Note: the PDK is modified. The flow below ran on ASAP7 with modified .lib files, in which the cells' delays, pin capacitances and power were randomly rescaled. The results are therefore not those of the original ASAP7. The other PDK files (.lef, .gds, wire RC) are unchanged.

<file path="src/rtl/uart_pkg.sv">
// -----------------------------------------------------------------------------
// uart_pkg
// Shared definitions for the UART transmitter/receiver pair.
//   - uart_state_t : frame FSM states (IDLE, START, DATA, STOP)
//   - UART_*       : default frame/timing parameters. Both ends of the link
//                    take these defaults so that they agree on the frame.
// -----------------------------------------------------------------------------
package uart_pkg;

    typedef enum logic [1:0] {
        IDLE  = 2'd0,
        START = 2'd1,
        DATA  = 2'd2,
        STOP  = 2'd3
    } uart_state_t;

    localparam int UART_NBITS         = 8;   // data bits per frame, MSB first
    localparam int UART_STOP_BITS     = 2;   // stop bits per frame
    localparam int UART_OVERSAMPLE    = 16;  // ticks per bit period
    localparam int UART_CLKS_PER_TICK = 10;  // clk cycles per tick

endpackage : uart_pkg

</file>
<file path="src/rtl/uart_tick_gen.sv">
// -----------------------------------------------------------------------------
// uart_tick_gen
// Prescaler that divides clk down to the oversample tick rate.
// The count runs 0..CLKS_PER_TICK-1. tick is high for one clk while the
// count sits at its last value, and then the count wraps to 0.
//
// Ports
//   clk     in   system clock
//   reset   in   asynchronous, active-low reset (count -> 0)
//   restart in   synchronous restart: count -> 0 on the next edge
//   tick    out  one-clk strobe every CLKS_PER_TICK clk
// -----------------------------------------------------------------------------
module uart_tick_gen
    import uart_pkg::*;
#(
    parameter int CLKS_PER_TICK = UART_CLKS_PER_TICK
) (
    input  logic clk,
    input  logic reset,
    input  logic restart,
    output logic tick
);

    // A single-clk tick still needs a 1-bit counter so that it has a legal width.
    localparam int CW = (CLKS_PER_TICK > 1) ? $clog2(CLKS_PER_TICK) : 1;
    localparam logic [CW-1:0] LAST = CW'(CLKS_PER_TICK - 1);

    logic [CW-1:0] count;

    always_ff @(posedge clk or negedge reset) begin
        if (!reset) begin
            count <= '0;
        end else if (restart || count == LAST) begin
            count <= '0;
        end else begin
            count <= count + CW'(1);
        end
    end

    assign tick = (count == LAST);

endmodule : uart_tick_gen

</file>
<file path="src/rtl/uart_receiver.sv">
// -----------------------------------------------------------------------------
// uart_receiver
// Serial-to-parallel UART receiver. A frame is one start bit (0), NBITS data
// bits sent MSB first, and STOP_BITS stop bits (1). rx is oversampled at
// OVERSAMPLE ticks per bit and each bit is sampled at its midpoint.
//
// Ports
//   clk        in   system clock
//   reset      in   asynchronous, active-low reset
//   rx         in   serial line, idle high, asynchronous to clk
//   rx_dout    out  last correctly framed word (held until the next good one)
//   rx_done    out  one-clk pulse when rx_dout is updated
//   frame_err  out  one-clk pulse when a stop bit samples 0 (rx_dout unchanged)
//   busy       out  high whenever the FSM is not in IDLE
// -----------------------------------------------------------------------------
module uart_receiver
    import uart_pkg::*;
#(
    parameter int NBITS         = UART_NBITS,
    parameter int STOP_BITS     = UART_STOP_BITS,
    parameter int OVERSAMPLE    = UART_OVERSAMPLE,
    parameter int CLKS_PER_TICK = UART_CLKS_PER_TICK
) (
    input  logic             clk,
    input  logic             reset,
    input  logic             rx,
    output logic [NBITS-1:0] rx_dout,
    output logic             rx_done,
    output logic             frame_err,
    output logic             busy
);

    localparam int TW = $clog2(OVERSAMPLE);
    localparam int BW = $clog2(NBITS + 1);

    localparam logic [TW-1:0] TICK_MID  = TW'(OVERSAMPLE / 2 - 1);  // mid start bit
    localparam logic [TW-1:0] TICK_LAST = TW'(OVERSAMPLE - 1);      // one bit later
    localparam logic [BW-1:0] BIT_LAST  = BW'(NBITS - 1);
    localparam logic [1:0]    STOP_LAST = 2'(STOP_BITS - 1);

    // ---------------------------------------------------------------------
    // Input synchronizer. It resets to the idle line level, so that leaving
    // reset does not look like a start edge.
    // ---------------------------------------------------------------------
    logic rx_meta;
    logic rx_s;

    // NOTE: use non-blocking assignments in clocked blocks. Every flop then
    // samples its pre-edge value, and the two stages cannot collapse into one.
    always_ff @(posedge clk or negedge reset) begin
        if (!reset) begin
            rx_meta <= 1'b1;
            rx_s    <= 1'b1;
        end else begin
            rx_meta <= rx;
            rx_s    <= rx_meta;
        end
    end

    // ---------------------------------------------------------------------
    // Tick prescaler. It restarts when a start edge is accepted, so every
    // sample point sits at a fixed distance from that edge.
    // ---------------------------------------------------------------------
    uart_state_t state, state_n;
    logic        tick;
    logic        tick_restart;

    assign tick_restart = (state == IDLE) && !rx_s;

    uart_tick_gen #(
        .CLKS_PER_TICK (CLKS_PER_TICK)
    ) u_tick_gen (
        .clk     (clk),
        .reset   (reset),
        .restart (tick_restart),
        .tick    (tick)
    );

    // ---------------------------------------------------------------------
    // Frame FSM: the next-state/datapath logic is combinational, and all
    // state, including the output pulses, is registered below.
    // ---------------------------------------------------------------------
    logic [TW-1:0]    tick_cnt, tick_cnt_n;
    logic [BW-1:0]    bit_cnt, bit_cnt_n;
    logic [1:0]       stop_cnt, stop_cnt_n;
    logic             err, err_n;
    logic [NBITS-1:0] shift, shift_n;
    logic [NBITS-1:0] rx_dout_n;
    logic             rx_done_n;
    logic             frame_err_n;

    // NOTE: every signal that is written here gets its default first. A path
    // that leaves one unassigned would otherwise infer a latch.
    always_comb begin
        state_n     = state;
        tick_cnt_n  = tick_cnt;
        bit_cnt_n   = bit_cnt;
        stop_cnt_n  = stop_cnt;
        err_n       = err;
        shift_n     = shift;
        rx_dout_n   = rx_dout;
        rx_done_n   = 1'b0;
        frame_err_n = 1'b0;

        unique case (state)
            IDLE: begin
                if (!rx_s) begin
                    state_n    = START;
                    tick_cnt_n = '0;
                end
            end

            START: begin
                if (tick) begin
                    if (tick_cnt == TICK_MID) begin
                        tick_cnt_n = '0;
                        if (rx_s) begin
                            state_n = IDLE;          // line went high again: glitch
                        end else begin
                            state_n   = DATA;
                            bit_cnt_n = '0;
                        end
                    end else begin
                        tick_cnt_n = tick_cnt + TW'(1);
                    end
                end
            end

            DATA: begin
                if (tick) begin
                    if (tick_cnt == TICK_LAST) begin
                        tick_cnt_n = '0;
                        // MSB arrives first, so shift left and append the new bit.
                        shift_n    = NBITS'({shift, rx_s});
                        bit_cnt_n  = bit_cnt + BW'(1);
                        if (bit_cnt == BIT_LAST) begin
                            state_n    = STOP;
                            stop_cnt_n = '0;
                            err_n      = 1'b0;
                        end
                    end else begin
                        tick_cnt_n = tick_cnt + TW'(1);
                    end
                end
            end

            STOP: begin
                if (tick) begin
                    if (tick_cnt == TICK_LAST) begin
                        tick_cnt_n = '0;
                        err_n      = err | ~rx_s;
                        stop_cnt_n = stop_cnt + 2'(1);
                        // Return to IDLE at mid last stop bit, so that a start
                        // edge that follows with no idle gap is still caught.
                        if (stop_cnt == STOP_LAST) begin
                            state_n = IDLE;
                            if (err_n) begin
                                frame_err_n = 1'b1;
                            end else begin
                                rx_dout_n = shift;
                                rx_done_n = 1'b1;
                            end
                        end
                    end else begin
                        tick_cnt_n = tick_cnt + TW'(1);
                    end
                end
            end

            default: state_n = IDLE;
        endcase
    end

    always_ff @(posedge clk or negedge reset) begin
        if (!reset) begin
            state     <= IDLE;
            tick_cnt  <= '0;
            bit_cnt   <= '0;
            stop_cnt  <= '0;
            err       <= 1'b0;
            shift     <= '0;
            rx_dout   <= '0;
            rx_done   <= 1'b0;
            frame_err <= 1'b0;
        end else begin
            state     <= state_n;
            tick_cnt  <= tick_cnt_n;
            bit_cnt   <= bit_cnt_n;
            stop_cnt  <= stop_cnt_n;
            err       <= err_n;
            shift     <= shift_n;
            rx_dout   <= rx_dout_n;
            rx_done   <= rx_done_n;
            frame_err <= frame_err_n;
        end
    end

    assign busy = (state != IDLE);

endmodule : uart_receiver

</file>
<file path="config.mk">
export PLATFORM = asap7
export DESIGN_NAME = uart_receiver
export DESIGN_NICKNAME = d
export VERILOG_FILES = /design/src/rtl/uart_pkg.sv /design/src/rtl/uart_tick_gen.sv /design/src/rtl/uart_receiver.sv
export SDC_FILE = /design/constraint.sdc
export NUM_CORES = 1
export LEC_CHECK = 0
export BUFFER_PORTS_ARGS = -buffer_cell BUFx2_ASAP7_75t_R
export CAP_MARGIN = 10
export CORE_MARGIN = 1
export CORE_UTILIZATION = 25
export CORNER = TC
export DETAILED_ROUTE_END_ITERATION = 8
export GPL_TIMING_DRIVEN = 0
export PLACE_DENSITY = 0.41
export SLEW_MARGIN = 20
export SYNTH_ARGS = -nofsm -noshare
export SYNTH_HDL_FRONTEND = slang
export SYNTH_SLANG_ARGS = --single-unit
export TC_NLDM_LIB_FILES = /design/modified/asap7sc7p5t_AO_RVT_TT_nldm_211120.lib /design/modified/asap7sc7p5t_INVBUF_RVT_TT_nldm_220122.lib /design/modified/asap7sc7p5t_OA_RVT_TT_nldm_211120.lib /design/modified/asap7sc7p5t_SIMPLE_RVT_TT_nldm_211120.lib /design/modified/asap7sc7p5t_SEQ_RVT_TT_nldm_220123.lib
</file>
<file path="constraint.sdc">
# times in ps, capacitances in fF
create_clock -name clk -period 365 [get_ports clk]
set_clock_uncertainty 15 [all_clocks]
set_input_delay 36.5 -clock clk [delete_from_list [all_inputs] [get_ports clk]]
set_output_delay 36.5 -clock clk [all_outputs]
set_load 1 [all_outputs]
</file>
<file path="asap7_excerpts/config.mk">
# Some lines of asap7/config.mk
# The design's config.mk overrides what is set with ?=.
export DONT_USE_CELLS          = *x1p*_ASAP7* *xp*_ASAP7*
export DONT_USE_CELLS          += SDF* ICG*
export IO_PLACER_H             ?= M4
export IO_PLACER_V             ?= M5
export MIN_ROUTING_LAYER       ?= M2
export MIN_CLK_ROUTING_LAYER   ?= M4
export MAX_ROUTING_LAYER       ?= M7
</file>
<file path="asap7_excerpts/tech.lef">
# Some lines of asap7/lef/asap7_tech_1x_201209.lef
LAYER M2
  TYPE ROUTING ;
  DIRECTION HORIZONTAL ;
  WIDTH 0.018 ;
  PITCH 0.045 0.036 ;
END M2
LAYER M3
  TYPE ROUTING ;
  DIRECTION VERTICAL ;
  PITCH 0.036 ;
  WIDTH 0.018 ;
END M3
LAYER M4
  TYPE ROUTING ;
  DIRECTION HORIZONTAL ;
  PITCH 0.048 ;
  WIDTH 0.024 ;
END M4
LAYER M5
  TYPE ROUTING ;
  DIRECTION VERTICAL ;
  PITCH 0.048 ;
  WIDTH 0.024 ;
END M5
LAYER M6
  TYPE ROUTING ;
  DIRECTION HORIZONTAL ;
  PITCH 0.064 ;
  WIDTH 0.032 ;
END M6
LAYER M7
  TYPE ROUTING ;
  DIRECTION VERTICAL ;
  PITCH 0.064 ;
  WIDTH 0.032 ;
  TYPE ROUTING ;
  DIRECTION VERTICAL ;
END M7
# Some lines of asap7/lef/asap7sc7p5t_28_R_1x_220121a.lef
SITE asap7sc7p5t
  CLASS CORE ;
  SIZE 0.054 BY 0.270 ;
END asap7sc7p5t
</file>
<file path="asap7_excerpts/setRC.tcl">
# Some lines of asap7/setRC.tcl
# kohm/um and fF/um, for estimates until the routed wires are extracted.
set_layer_rc -layer M2 -resistance 4.62311E-02 -capacitance 1.84542E-01
set_layer_rc -layer M3 -resistance 3.63251E-02 -capacitance 1.53955E-01
set_layer_rc -layer M4 -resistance 2.03083E-02 -capacitance 1.89434E-01
set_layer_rc -layer M5 -resistance 1.93005E-02 -capacitance 1.71593E-01
set_layer_rc -layer M6 -resistance 1.18619E-02 -capacitance 1.76146E-01
set_layer_rc -layer M7 -resistance 1.25311E-02 -capacitance 1.47030E-01
set_wire_rc -signal -resistance 3.23151E-02 -capacitance 1.73323E-01
set_wire_rc -clock -resistance 5.13971E-02 -capacitance 1.44549E-01
</file>
<file path="asap7_excerpts/modified/cells.lib">
/* modified .lib (not the original values) */
/* An excerpt, not the whole library; the values are the modified ones that the flow read. Cells:
   for some kinds of gate, the type with the most total area after synthesis of the first run. Some
   cells of the worst setup path after layout of the first run are included. Delay tables are given
   for some arcs of that path, cut to the rows and columns near its slews and loads. Further tables
   are examples, with their first few index points only. All files have the units and conditions of
   the first. Everything else is left out. */
/* /design/modified/asap7sc7p5t_AO_RVT_TT_nldm_211120.lib (modified) */
library (asap7sc7p5t_AO_RVT_TT_nldm_211120) {
  delay_model : table_lookup;
  capacitive_load_unit (1,ff);
  leakage_power_unit : "1pW";
  time_unit : "1ps";
  voltage_unit : "1V";
  input_threshold_pct_fall : 50;
  input_threshold_pct_rise : 50;
  nom_voltage : 0.7;
  output_threshold_pct_fall : 50;
  output_threshold_pct_rise : 50;
  slew_lower_threshold_pct_fall : 10;
  slew_lower_threshold_pct_rise : 10;
  slew_upper_threshold_pct_fall : 90;
  slew_upper_threshold_pct_rise : 90;
  lu_table_template (delay_template_7x7_x1) {
    variable_1 : input_net_transition;
    variable_2 : total_output_net_capacitance;
  }
  cell (AO21x1_ASAP7_75t_R) {
    area : 0.08748;
    leakage_power () {
      value : 186.853;
    }
    pin (Y) {
      direction : output;
      function : "(A1 * A2) + (B)";
      timing () {
        related_pin : "A1";
        timing_sense : positive_unate;
        timing_type : combinational;
        cell_rise (delay_template_7x7_x1) {
          index_1 ("5, 10");
          index_2 ("0.72, 1.44, 2.88");
          values ( \
            "19.1845, 22.9499, 29.7921", \
            "20.4592, 24.2228, 31.0587" \
          );
        }
      }
    }
    pin (A1) {
      direction : input;
      capacitance : 0.822917;
    }
    pin (A2) {
      direction : input;
      capacitance : 0.84363;
    }
    pin (B) {
      direction : input;
      capacitance : 0.844691;
    }
  }
}
/* /design/modified/asap7sc7p5t_INVBUF_RVT_TT_nldm_220122.lib (modified) */
library (asap7sc7p5t_INVBUF_RVT_TT_nldm_211120) {
  lu_table_template (delay_template_7x7_x1) {
    variable_1 : input_net_transition;
    variable_2 : total_output_net_capacitance;
  }
  cell (BUFx2_ASAP7_75t_R) {
    area : 0.0729;
    leakage_power () {
      value : 184.175;
    }
    pin (Y) {
      direction : output;
      function : "A";
    }
    pin (A) {
      direction : input;
      capacitance : 0.78539;
    }
  }
  cell (BUFx3_ASAP7_75t_R) {
    area : 0.08748;
    pin (Y) {
      direction : output;
      function : "A";
      timing () {
        related_pin : "A";
        timing_sense : positive_unate;
        timing_type : combinational;
        cell_fall (delay_template_7x7_x1) {
          index_1 ("5, 10, 20");
          index_2 ("5.76, 11.52");
          values ( \
            "14.254, 18.4435", \
            "15.3239, 19.5276", \
            "17.6229, 21.7199" \
          );
        }
      }
    }
    pin (A) {
      direction : input;
      capacitance : 0.925497;
    }
  }
  cell (INVx1_ASAP7_75t_R) {
    area : 0.04374;
    leakage_power () {
      value : 96.6901;
    }
    pin (Y) {
      direction : output;
      function : "!A";
      timing () {
        related_pin : "A";
        timing_sense : negative_unate;
        timing_type : combinational;
        cell_rise (delay_template_7x7_x1) {
          index_1 ("5, 10, 20");
          index_2 ("0.72, 1.44");
          values ( \
            "5.38758, 7.67618", \
            "6.7855, 9.0604", \
            "9.0427, 11.9095" \
          );
        }
      }
    }
    pin (A) {
      direction : input;
      capacitance : 0.818305;
    }
  }
}
/* /design/modified/asap7sc7p5t_OA_RVT_TT_nldm_211120.lib (modified) */
library (asap7sc7p5t_OA_RVT_TT_nldm_211120) {
  lu_table_template (delay_template_7x7_x1) {
    variable_1 : input_net_transition;
    variable_2 : total_output_net_capacitance;
  }
  power_lut_template (power_template_7x7_x1) {
    variable_1 : input_transition_time;
    variable_2 : total_output_net_capacitance;
  }
  cell (OA21x2_ASAP7_75t_R) {
    area : 0.10206;
    leakage_power () {
      value : 284.515;
    }
    pin (Y) {
      direction : output;
      function : "(A1 * B) + (A2 * B)";
      timing () {
        related_pin : "A2";
        timing_sense : positive_unate;
        timing_type : combinational;
        cell_rise (delay_template_7x7_x1) {
          index_1 ("40, 80, 160");
          index_2 ("1.44, 2.88");
          values ( \
            "21.9297, 24.6356", \
            "27.0158, 29.7423", \
            "33.8388, 36.717" \
          );
        }
      }
      internal_power () {
        related_pin : "B";
        when : "(!A1 * A2)";
        rise_power (power_template_7x7_x1) {
          index_1 ("5, 10");
          index_2 ("1.44, 2.88");
          values ( \
            "0.302072, 0.31667", \
            "0.295632, 0.30979" \
          );
        }
      }
    }
    pin (A1) {
      direction : input;
      capacitance : 0.726636;
    }
    pin (A2) {
      direction : input;
      capacitance : 0.766207;
    }
    pin (B) {
      direction : input;
      capacitance : 0.750177;
    }
  }
}
/* /design/modified/asap7sc7p5t_SIMPLE_RVT_TT_nldm_211120.lib (modified) */
library (asap7sc7p5t_SIMPLE_RVT_TT_nldm_211120) {
  lu_table_template (delay_template_7x7_x1) {
    variable_1 : input_net_transition;
    variable_2 : total_output_net_capacitance;
  }
  power_lut_template (power_template_7x7_x1) {
    variable_1 : input_transition_time;
    variable_2 : total_output_net_capacitance;
  }
  cell (AND2x2_ASAP7_75t_R) {
    area : 0.08748;
    leakage_power () {
      value : 256.134;
    }
    pin (Y) {
      direction : output;
      function : "(A * B)";
      timing () {
        related_pin : "A";
        timing_sense : positive_unate;
        timing_type : combinational;
        cell_rise (delay_template_7x7_x1) {
          index_1 ("5, 10");
          index_2 ("1.44, 2.88, 5.76");
          values ( \
            "22.1724, 26.261, 33.3645", \
            "23.5545, 27.6308, 34.7616" \
          );
        }
      }
    }
    pin (A) {
      direction : input;
      capacitance : 0.618657;
    }
    pin (B) {
      direction : input;
      capacitance : 0.673692;
    }
  }
  cell (NAND2x1_ASAP7_75t_R) {
    area : 0.08748;
    leakage_power () {
      value : 118.606;
    }
    pin (Y) {
      direction : output;
      function : "(!A) + (!B)";
      timing () {
        related_pin : "A";
        timing_sense : negative_unate;
        timing_type : combinational;
        cell_rise (delay_template_7x7_x1) {
          index_1 ("5, 10");
          index_2 ("0.72, 1.44");
          values ( \
            "8.61299, 11.0733", \
            "10.0368, 12.5778" \
          );
        }
      }
    }
    pin (A) {
      direction : input;
      capacitance : 1.34665;
    }
    pin (B) {
      direction : input;
      capacitance : 1.34685;
    }
  }
  cell (NOR2x1_ASAP7_75t_R) {
    area : 0.08748;
    leakage_power () {
      value : 96.8341;
    }
    pin (Y) {
      direction : output;
      function : "(!A * !B)";
    }
    pin (A) {
      direction : input;
      capacitance : 1.22166;
    }
    pin (B) {
      direction : input;
      capacitance : 1.24096;
    }
  }
  cell (NOR3x1_ASAP7_75t_R) {
    area : 0.16038;
    pin (Y) {
      direction : output;
      function : "(!A * !B * !C)";
      timing () {
        related_pin : "C";
        timing_sense : negative_unate;
        timing_type : combinational;
        cell_rise (delay_template_7x7_x1) {
          index_1 ("10, 20");
          index_2 ("2.88, 5.76, 11.52");
          values ( \
            "22.5741, 34.1659, 57.3052", \
            "25.0558, 36.6819, 59.8247" \
          );
        }
      }
    }
    pin (A) {
      direction : input;
      capacitance : 1.60532;
    }
    pin (B) {
      direction : input;
      capacitance : 1.55942;
    }
    pin (C) {
      direction : input;
      capacitance : 1.50694;
    }
  }
  cell (OR2x2_ASAP7_75t_R) {
    area : 0.08748;
    pin (Y) {
      direction : output;
      function : "(A) + (B)";
      timing () {
        related_pin : "B";
        timing_sense : positive_unate;
        timing_type : combinational;
        cell_fall (delay_template_7x7_x1) {
          index_1 ("20, 40, 80, 160");
          index_2 ("1.44, 2.88");
          values ( \
            "21.0377, 23.6745", \
            "25.6149, 28.2913", \
            "32.0744, 34.8702", \
            "40.8895, 43.919" \
          );
        }
      }
    }
    pin (A) {
      direction : input;
      capacitance : 0.592859;
    }
    pin (B) {
      direction : input;
      capacitance : 0.609294;
    }
  }
  cell (OR3x1_ASAP7_75t_R) {
    area : 0.08748;
    leakage_power () {
      value : 114.592;
    }
    pin (Y) {
      direction : output;
      function : "(A) + (B) + (C)";
      internal_power () {
        related_pin : "C";
        rise_power (power_template_7x7_x1) {
          index_1 ("5, 10, 20");
          index_2 ("0.72, 1.44, 2.88");
          values ( \
            "0.0956324, 0.0996336, 0.103086", \
            "0.0921064, 0.0960333, 0.100112", \
            "0.0884364, 0.0915069, 0.0948625" \
          );
        }
      }
    }
    pin (A) {
      direction : input;
      capacitance : 0.692066;
    }
    pin (B) {
      direction : input;
      capacitance : 0.647083;
    }
    pin (C) {
      direction : input;
      capacitance : 0.647417;
    }
  }
  cell (TIEHIx1_ASAP7_75t_R) {
    area : 0.04374;
    leakage_power () {
      value : 1.98164;
    }
    pin (H) {
      direction : output;
      function : "1";
    }
  }
  cell (XOR2x2_ASAP7_75t_R) {
    area : 0.16038;
    leakage_power () {
      value : 567.129;
    }
    pin (Y) {
      direction : output;
      function : "(A * !B) + (!A * B)";
      timing () {
        related_pin : "A";
        timing_sense : positive_unate;
        timing_type : combinational;
        when : "!B";
        cell_rise (delay_template_7x7_x1) {
          index_1 ("5, 10, 20");
          index_2 ("1.44, 2.88, 5.76");
          values ( \
            "18.5898, 21.7426, 27.1459", \
            "19.5633, 22.7139, 28.1172", \
            "21.3684, 24.5043, 29.8887" \
          );
        }
      }
    }
    pin (A) {
      direction : input;
      capacitance : 1.35363;
    }
    pin (B) {
      direction : input;
      capacitance : 1.42889;
    }
  }
}
/* /design/modified/asap7sc7p5t_SEQ_RVT_TT_nldm_220123.lib (modified) */
library (asap7sc7p5t_SEQ_RVT_TT_nldm_220123) {
  lu_table_template (delay_template_7x7) {
    variable_1 : input_net_transition;
    variable_2 : total_output_net_capacitance;
  }
  power_lut_template (passive_power_template_7x1) {
    variable_1 : input_transition_time;
  }
  cell (DFFASRHQNx1_ASAP7_75t_R) {
    area : 0.37908;
    leakage_power () {
      value : 375.122;
    }
    pin (QN) {
      direction : output;
      function : "IQN";
      timing () {
        related_pin : "CLK";
        timing_sense : non_unate;
        timing_type : rising_edge;
        cell_fall (delay_template_7x7) {
          index_1 ("10, 20, 40");
          index_2 ("5.76, 11.52");
          values ( \
            "97.2019, 122.713", \
            "101.17, 126.684", \
            "107.863, 133.394" \
          );
        }
      }
    }
    pin (CLK) {
      direction : input;
      capacitance : 0.513818;
      internal_power () {
        when : "(!D * !RESETN * !SETN * !QN)";
        rise_power (passive_power_template_7x1) {
          index_1 ("5, 10, 20");
          values ( \
            "0.363139, 0.359187, 0.35255" \
          );
        }
      }
    }
    pin (D) {
      direction : input;
      capacitance : 0.623464;
    }
    pin (RESETN) {
      direction : input;
      capacitance : 0.821167;
    }
    pin (SETN) {
      direction : input;
      capacitance : 1.19819;
    }
    ff (IQN,IQNN) {
      clear : "!SETN";
      clocked_on : "CLK";
      next_state : "!D";
      preset : "!RESETN";
    }
  }
}
</file>
The following results are with the modified .lib, not the original.
### Use of the excerpt's cells after synthesis of the first run

Cells by type
* DFFASRHQNx1: number 37, total area 14.026 um2
* OA21x2: number 20, total area 2.041 um2
* OR3x1: number 19, total area 1.662 um2
* INVx1: number 30, total area 1.312 um2
* NAND2x1: number 8, total area 0.700 um2
* NOR2x1: number 6, total area 0.525 um2
* XOR2x2: number 3, total area 0.481 um2
* AND2x2: number 4, total area 0.350 um2
* AO21x1: number 4, total area 0.350 um2
* OR2x2: number 4, total area 0.350 um2
* NOR3x1: number 2, total area 0.321 um2
* BUFx2: number 4, total area 0.292 um2
* BUFx3: number 1, total area 0.087 um2
* TIEHIx1: number 1, total area 0.044 um2
* other types (15): number 50, total area 5.949 um2
* total: number 193, total area 28.489 um2

### Worst setup path after layout of the first run, arc by arc

With extracted wires. A load is pins plus wire; the timer also models wire resistance, so a delay can differ from the table's value at that load.

* path type: register to register
* clock arrival at the launching flip-flop: 36.2 ps

Arc by arc
* DFFASRHQNx1: pins CLK -> QN, transitions rise -> fall, input wire delay 0.0 ps, input slew 15.5 ps, fanout 6, load 6.35 fF, cell delay 101.7 ps
* OR2x2: pins B -> Y, transitions fall -> fall, input wire delay 0.8 ps, input slew 73.2 ps, fanout 1, load 1.85 fF, cell delay 31.7 ps
* BUFx6f: pins A -> Y, transitions fall -> fall, input wire delay 0.1 ps, input slew 11.2 ps, fanout 8, load 7.17 fF, cell delay 13.2 ps
* OR4x1: pins C -> Y, transitions fall -> fall, input wire delay 0.4 ps, input slew 8.6 ps, fanout 2, load 1.90 fF, cell delay 33.0 ps
* BUFx3: pins A -> Y, transitions fall -> fall, input wire delay 0.1 ps, input slew 18.7 ps, fanout 10, load 10.52 fF, cell delay 20.1 ps
* NOR3x1: pins C -> Y, transitions fall -> rise, input wire delay 0.8 ps, input slew 19.3 ps, fanout 8, load 7.68 fF, cell delay 42.9 ps
* OA21x2: pins A2 -> Y, transitions rise -> rise, input wire delay 2.9 ps, input slew 84.8 ps, fanout 1, load 0.87 fF, cell delay 26.3 ps

* data arrival time: 310.2 ps
* required time: 366.6 ps
* setup slack: 56.4 ps

The following results are with the modified .lib, not the original.
==> results_dict.tcl, run 1 <==
set metrics [dict create \
    status "complete, no violations" \
    tritoncts "done" \
    rr_startpoint "u_tick_gen.count[0]" \
    start_kind "flip-flop" \
    path_clk_slew_ps 16 \
    yosysTopAreaCell "DFFASRHQNx1" \
    insertion_delay_ps 36 \
    synthFlopType "DFFASRHQNx1" \
    vias_per_cell 5.81 \
    max_stage_delay_ps 102 \
    cts_setup_buffers 0 \
    ios 14 \
    synth_top_area_frac 0.492 \
    cts.path.max_buffers 2 \
    ys_top_cells_by_count "DFFASRHQNx1 (37), INVx1 (30), OA21x2 (20), OR3x1 (19), OR4x1 (15)" \
    port_buffers 13 \
    ys_async_sr_fraction 1.00 \
    cp_data_required_time_ps 367 \
    htreeDepth 2 \
    diodes 0 \
    postLayoutCoreUtil 0.308 \
    crit_path_top_delay_cell "DFFASRHQNx1" \
    syn_area_sq_um 28.5 \
    slew_violations 0 \
    gp_congestion 0.508 \
    routed_wirelength_microns 547 \
    r2r_setup_slack_ps 56 \
    crit_type "reg2reg" \
    dp_slack_ps 57.8 \
    hpwl_microns 384 \
    ys_warn_count 1 \
    track_usage 0.0433 \
    area_delta_synth_final_pct 21.2 \
    grt_pass1_wl_microns 896 \
    hold_class "in2async" \
    max_cap_viol_count 0 \
    setup_viol 0 \
    num_rows 39 \
    grt_overflow 0 \
    die_h_microns 12.7 \
    path_cells "OR2x2 > BUFx6f > OR4x1 > BUFx3 > NOR3x1 > OA21x2" \
    max_freq_mhz 3240 \
    core_area_sq_um 112 \
    ctsHoldBuffers 6 \
    yosysSeqAreaShare 0.492 \
    timing.rr.end "rx_dout[6]" \
    rsz0062_at_grt "no" \
    routed-via-count 1942 \
    min_period_ps 309 \
    die_w_microns 12.7 \
    remaining_drc_errors 0 \
    hold_violations 0 \
    cts_resized 0 \
    cts_buffers 5 \
    fin_crit_sh 0.845 \
    dr.pass1.iters 4 \
    synth.ff_latch_count 37 \
    avgSynthCellArea_sq_um 0.148 \
    grt_pass1_vias 1809 \
    fin_nets 258 \
    timing.setup.tns_ps 0 \
    cellLeakagePower_nw 38.4 \
    synth.distinct_cells 29 \
    critPathBufInv 2 \
    drtAntennaViolNets 0 \
    r2r_cells 6 \
    grt_max_degree 37 \
    worst_pin_slew_ps 120 \
    drive_above_1_share 0.289 \
    start_util 0.254 \
    synth_area_leaders "DFFASRHQNx1 (49%), OA21x2 (7.2%), OR3x1 (5.8%)" \
    die_area_sq_um 161 \
    final_cell_area_sq_um 34.5 \
    end_kind "flip-flop" \
    syn_inst 193 \
    vdd_drop_max_mv 1.43 \
    p_per_area_nw_per_um2 5670 \
    relSlewSlack 0.625 \
    root_buffer "BUFx4" \
    dpl_cell_area_sq_um 33.3 \
    cp_max_fo 10 \
    drt_iter0_drc 36 \
    critPathArrivalTime_ps 310 \
    crit_family "simple AND/OR/NAND/NOR gates" \
    wire_per_inst_microns 1.64 \
    setup_ws_ps 56.4 \
    clkSinkCount 37 \
    synth.most_common_cell "DFFASRHQNx1" \
]
## power by group
part           internal, W  switching (W)  leakage (nW)
registers        0.0000948    0.000000406          7.12
clock network    0.0000463      0.0000452          1.32
logic           0.00000169     0.00000722          29.9
total             0.000143      0.0000528          38.4
## per-layer routing
metal  up-vias  wire, microns  GRT usage
M3          49            246     0.0762
M6           0              0          0
M1         757              -          -
M5           0             16     0.0172
M7           -              0          0
M2        1119            260      0.108
M4          17             23     0.0128
## worst register-to-register path: stages (launching register included)
cell and delay [ps]:
DFFASRHQNx1 102, OR2x2 33, BUFx6f 13, OR4x1 33
BUFx3 20, NOR3x1 44, OA21x2 29
## state kept, by name, indices dropped and copies added (netlist names), 2 cells and up
signal / flops
bit_cnt: 4
shift: 8
state: 2
tick_cnt: 4
u_tick_gen.count: 4
rx_dout: 8
stop_cnt: 2
## metrics by stage
step | cells | hold WS, ps | power [W]
2_1_floorplan | 229 | -9.97 | 0.000102
3_3_place_gp | 320 | 19.5 | 0.000105
3_5_place_dp | 320 | 19.5 | 0.000105
4_1_cts | 334 | 7.40 | 0.000199
5_1_grt | 334 | 6.82 | 0.000203
6_report | 334 | 7.09 | 0.000196
## area by class of cell
| cell class | instances | area, sq um |
|---|---|---|
| buffer | 6 | 0.525 |
| clock buffer | 7 | 0.744 |
| clock inverter | 1 | 0.0583 |
| fill | 563 | 77.5 |
| inverter | 31 | 1.37 |
| multi-input combinational | 118 | 12.5 |
| sequential | 37 | 14.0 |
| tap | 78 | 2.27 |
| tie | 37 | 1.62 |
| timing repair buffer | 19 | 1.39 |
## cells by family (layout without fill, tap and decap cells)
group,Yosys count,in the layout,share of synthesized area
DFF,37,37,0.492
buffers and inverters,37,64,0.0665
and+or+nand+nor,69,69,0.234
AOI/OAI and AO/OA,44,44,0.177
other,1,37,0.00154
xor gates and xnor gates,5,5,0.0281
## cell usage in the layout, fill, tap and decap left out, types with 3 or more instances in the layout
cell type,netlist,layout
OR3x1,19,19
OR2x2,4,4
INVx1,30,30
AND2x2,4,4
AND3x1,4,4
BUFx2,4,23
XOR2x2,3,3
OA21x2,20,20
DFFASRHQNx1,37,37
NOR2x1,6,6
TIEHIx1,1,37
OAI22x1,4,4
OR4x1,15,15
NAND2x1,8,8
OA211x2,5,5
BUFx4,0,5
AO21x1,4,4
OAI21x1,4,4
AOI21x1,3,3
## worst max-delay path by stage
stage	slack, ps	cells after the start	to	from
2_1_floorplan	77	5	bit_cnt[1]	u_tick_gen.count[0]
4_1_cts	55	6	rx_dout[7]	u_tick_gen.count[0]
3_5_place_dp	58	6	rx_dout[7]	u_tick_gen.count[0]
6_report	56	6	rx_dout[6]	u_tick_gen.count[0]
3_3_place_gp	58	6	rx_dout[1]	u_tick_gen.count[0]
5_1_grt	45	6	rx_dout[7]	u_tick_gen.count[0]
Power figures use the tool's default switching activity.
==> run 2, diff against run 1 <==
Clock period 365 ps to 320 ps, I/O delays scaled along.
The following results are with the modified .lib, not the original.
==> results_dict.tcl, run 2 (synthesis gave the netlist of run 1 again) <==
set metrics [dict create \
    status "complete, no violations" \
    timing.rr.end "rx_dout[4]" \
    dpl_cell_area_sq_um 33.3 \
    track_usage 0.0440 \
    grt_pass1_vias 1827 \
    crit_start "u_tick_gen.count[0]" \
    start_util 0.254 \
    end_kind "flip-flop" \
    stdcell_count 337 \
    grt_pass1_wl_microns 907 \
    p_per_area_nw_per_um2 6450 \
    die_w_microns 12.7 \
    insertion_delay_ps 37 \
    min_path_cells 4 \
    cts_setup_buffers 0 \
    max_cap_viol_count 0 \
    min_to "rx_meta" \
    cellLeakagePower_nw 38.6 \
    rr_startpoint "u_tick_gen.count[0]" \
    wire_per_inst_microns 1.65 \
    top_regs "rx_dout: 8 flops, shift: 8 flops" \
    drt_iter0_drc 36 \
    tritoncts "done" \
    gp_congestion 0.508 \
    cp_max_fo 10 \
    worst_pin_slew_ps 113 \
    path_clk_slew_ps 15 \
    r2r_setup_slack_ps 12 \
    core_area_sq_um 112 \
    final_cell_mix "DFFASRHQNx1 (37), TIEHIx1 (37), INVx1 (30)" \
    hpwl_microns 384 \
    vdd_drop_max_mv 1.81 \
    die_h_microns 12.7 \
    start_kind "flip-flop" \
    remaining_drc_errors 0 \
    setup_viol 0 \
    ios 14 \
    cp_data_required_time_ps 322 \
    drtAntennaViolNets 0 \
    dr.pass1.iters 3 \
    fin_nets 261 \
    relSlewSlack 0.646 \
    port_buffers 13 \
    grt_max_degree 36 \
    clkSinkCount 37 \
    cts_buffers 5 \
    hold_class "in2reg" \
    fin_crit_sh 0.962 \
    htreeDepth 2 \
    hold_violations 0 \
    rsz0062_at_grt "no" \
    crit_type "reg2reg" \
    slew_violations 0 \
    critPathArrivalTime_ps 309 \
    vias_per_cell 5.80 \
    min_from "rx" \
    root_buffer "BUFx4" \
    timing.setup.tns_ps 0 \
    max_freq_mhz 3250 \
    cts.path.max_buffers 2 \
    r2r_cells 6 \
    grt_overflow 0 \
    final_cell_area_sq_um 34.7 \
    routed_wirelength_microns 556 \
    drive_above_1_share 0.297 \
    placedCellCount 320 \
    min_period_ps 308 \
    num_rows 39 \
    die_area_sq_um 161 \
    area_delta_synth_final_pct 22.0 \
    routed-via-count 1954 \
    diodes 0 \
]
==> run 2: changes by cell type in the layout (fill, tap and decap cells not counted), sizes merged <==
cell,delta
BUF,+3
==> run 2: area by class of cell <==
class	instances	area, sq um
tie	37	1.62
inverter	31	1.37
tap	78	2.27
buffer	6	0.525
timing repair buffer	22	1.60
clock inverter	1	0.0583
clock buffer	7	0.744
multi-input combinational	118	12.5
fill	565	77.3
sequential	37	14.0
==> run 2: worst max-delay path by stage <==
stage          slack (ps)    endpoint
3_5_place_dp           13  rx_dout[7]
6_report               12  rx_dout[4]
3_3_place_gp           13  rx_dout[1]
2_1_floorplan          32  bit_cnt[1]
4_1_cts                10  rx_dout[7]
5_1_grt               0.5  rx_dout[7]
==> run 2: per-stage QoR <==
step | power (W) | setup WS [ps] | utilization | hold WS, ps
after global placement | 0.000120 | 13.0 | 0.297 | 15.0
after global routing | 0.000233 | 0.466 | 0.310 | 2.32
after detailed placement | 0.000120 | 12.8 | 0.297 | 15.0
after floorplan | 0.000116 | 31.9 | - | -14.5
final | 0.000224 | 12.2 | 0.310 | 4.76
after CTS | 0.000228 | 9.56 | 0.310 | 2.90
==> run 2: worst max-delay path, stage by stage, from the launching register on <==
cell,delay [ps]
DFFASRHQNx1,102
OR2x2,32
BUFx6f,13
OR4x1,33
BUFx3,20
NOR3x1,43
OA21x2,26
==> run 2: what timing repair did <==
| item | CTS | global route |
|---|---|---|
| hold buffers | 9 | 0 |
| hold endpoints to repair | 36 | 0 |
| resized for setup | 0 | 0 |
==> run 2: power breakdown <==
group / switching [W] / internal (W) / leakage [nW] / total [W]
sequential: 0.000000463 / 0.000108 / 7.12 / 0.000109
clock: 0.0000516 / 0.0000528 / 1.32 / 0.000104
combinational: 0.00000852 / 0.00000251 / 30.2 / 0.0000111
total: 0.0000606 / 0.000163 / 38.6 / 0.000224
==> run 2: layer usage <==
layer	track usage	up-vias	wire, microns
M1	-	763	-
M2	0.111	1126	265
M3	0.0765	49	248
M4	0.0128	16	26
M5	0.0172	0	15
M6	0	0	0
M7	0	-	0
==> run 3, diff against run 2 <==
Settings changed: CTS_BUF_LIST from default to BUFx8_ASAP7_75t_R.
The following results are with the modified .lib, not the original.
==> results_dict.tcl, run 3 (synthesis gave the netlist of run 1 again) <==
set metrics [dict create \
    port_buffers 13 \
    max_cap_viol_count 0 \
    num_rows 39 \
    grt_max_degree 38 \
    hold_class "in2async" \
    remaining_drc_errors 0 \
    cp_max_fo 10 \
    track_usage 0.0430 \
    area_delta_synth_final_pct 21.4 \
    gp_congestion 0.508 \
    max_freq_mhz 3250 \
    status "complete, but fails checks" \
    cp_data_required_time_ps 315 \
    root_buffer "BUFx8" \
    die_h_microns 12.7 \
    grt_pass1_wl_microns 891 \
    placedCellCount 320 \
    ios 14 \
    top_regs "rx_dout: 8 flops, shift: 8 flops" \
    hold_violations 1 \
    cellLeakagePower_nw 38.7 \
    stdcell_count 332 \
    grt_overflow 0 \
    p_per_area_nw_per_um2 6960 \
    cts_buffers 5 \
    path_clk_slew_ps 10 \
    diodes 0 \
    hpwl_microns 384 \
    final_cell_mix "DFFASRHQNx1 (37), TIEHIx1 (37), INVx1 (32)" \
    crit_start "u_tick_gen.count[0]" \
    dr.pass1.iters 3 \
    grt_pass1_vias 1789 \
    clkSinkCount 37 \
    holdWs_ps -0.00999 \
    violations "hold timing" \
    routed_wirelength_microns 540 \
    end_kind "flip-flop" \
    relSlewSlack 0.621 \
    htreeDepth 2 \
    cts_resized 0 \
    wire_per_inst_microns 1.63 \
    vias_per_cell 5.84 \
    setup_viol 0 \
    die_area_sq_um 161 \
    max_stage_delay_ps 100 \
    routed-via-count 1940 \
    insertion_delay_ps 31 \
    crit_path_top_delay_cell "DFFASRHQNx1" \
    vdd_drop_max_mv 2.66 \
    cts.path.max_buffers 2 \
    tritoncts "done" \
    drive_above_1_share 0.276 \
    timing.setup.tns_ps 0 \
    n_fill_cell 560 \
    slew_violations 0 \
    rr_startpoint "u_tick_gen.count[0]" \
    worst_pin_slew_ps 121 \
    start_util 0.254 \
    drtAntennaViolNets 0 \
    fin_nets 256 \
    min_period_ps 307 \
    fin_crit_sh 0.960 \
    core_area_sq_um 112 \
    crit_type "reg2reg" \
    drt_iter0_drc 32 \
    cts_setup_buffers 0 \
    path_cells "OR2x2 > BUFx6f > OR4x1 > BUFx3 > NOR3x1 > OA21x2" \
    ctsHoldBuffers 4 \
    critPathArrivalTime_ps 303 \
    rsz0062_at_grt "no" \
    start_kind "flip-flop" \
    die_w_microns 12.7 \
]
==> run 3: path summary, 6_finish.rpt <==
path / end / slack [ps] / cells after the start
max in group asynchronous: rx_s / 224 / 2
min in group clk: rx_meta / 12 / 4
hold reg to reg: rx_s / 39 / 1
hold / removal: bit_cnt[1] / -0.01 / 2
setup reg to reg: rx_dout[6] / 13 / 6
setup / recovery: rx_dout[6] / 13 / 6
==> run 3: report_power, final <==
group / total, W / leakage (nW) / internal, W / switching [W]
clock network: 0.000122 / 1.80 / 0.0000681 / 0.0000537
registers: 0.000109 / 7.12 / 0.000109 / 0.000000468
logic: 0.00000966 / 29.7 / 0.00000155 / 0.00000809
==> run 3: final cells by class <==
| cell class | instances | area, sq um | area share |
|---|---|---|---|
| tie | 37 | 1.62 | 0.0468 |
| buffer | 6 | 0.525 | 0.0152 |
| timing repair buffer | 17 | 1.24 | 0.0358 |
| inverter | 31 | 1.37 | 0.0396 |
| tap | 78 | 2.27 | 0.0657 |
| sequential | 37 | 14.0 | 0.405 |
| clock inverter | 3 | 0.146 | 0.00421 |
| clock buffer | 5 | 0.875 | 0.0253 |
| multi-input combinational | 118 | 12.5 | 0.362 |
==> run 3: stage by stage <==
step | setup slack, ps | power [W] | instance area, sq um | util
2_1_floorplan | 31.9 | 0.000116 | 30.1 | -
6_report | 12.8 | 0.000241 | 34.6 | 0.309
5_1_grt | 1.64 | 0.000250 | 34.6 | 0.309
4_1_cts | 10.6 | 0.000244 | 34.6 | 0.309
3_3_place_gp | 13.0 | 0.000120 | 33.3 | 0.297
3_5_place_dp | 12.8 | 0.000120 | 33.3 | 0.297
==> run 3: critical path: cells and delay by family (launching register included) <==
family | cells | cell delay, ps
buffers and inverters | 2 | 33
and+or+nand+nor | 3 | 108
AOI/OAI and AO/OA | 1 | 26
DFF | 1 | 100
==> run 3: layer usage <==
layer	wire, microns	track usage	part of all wire	vias to the layer above
M5	15	0.0165	0.028	0
M2	257	0.108	0.48	1122
M4	25	0.0135	0.046	14
M6	0	0	0	0
M3	241	0.0752	0.45	51
M1	-	-	-	753
M7	0	0	0	-
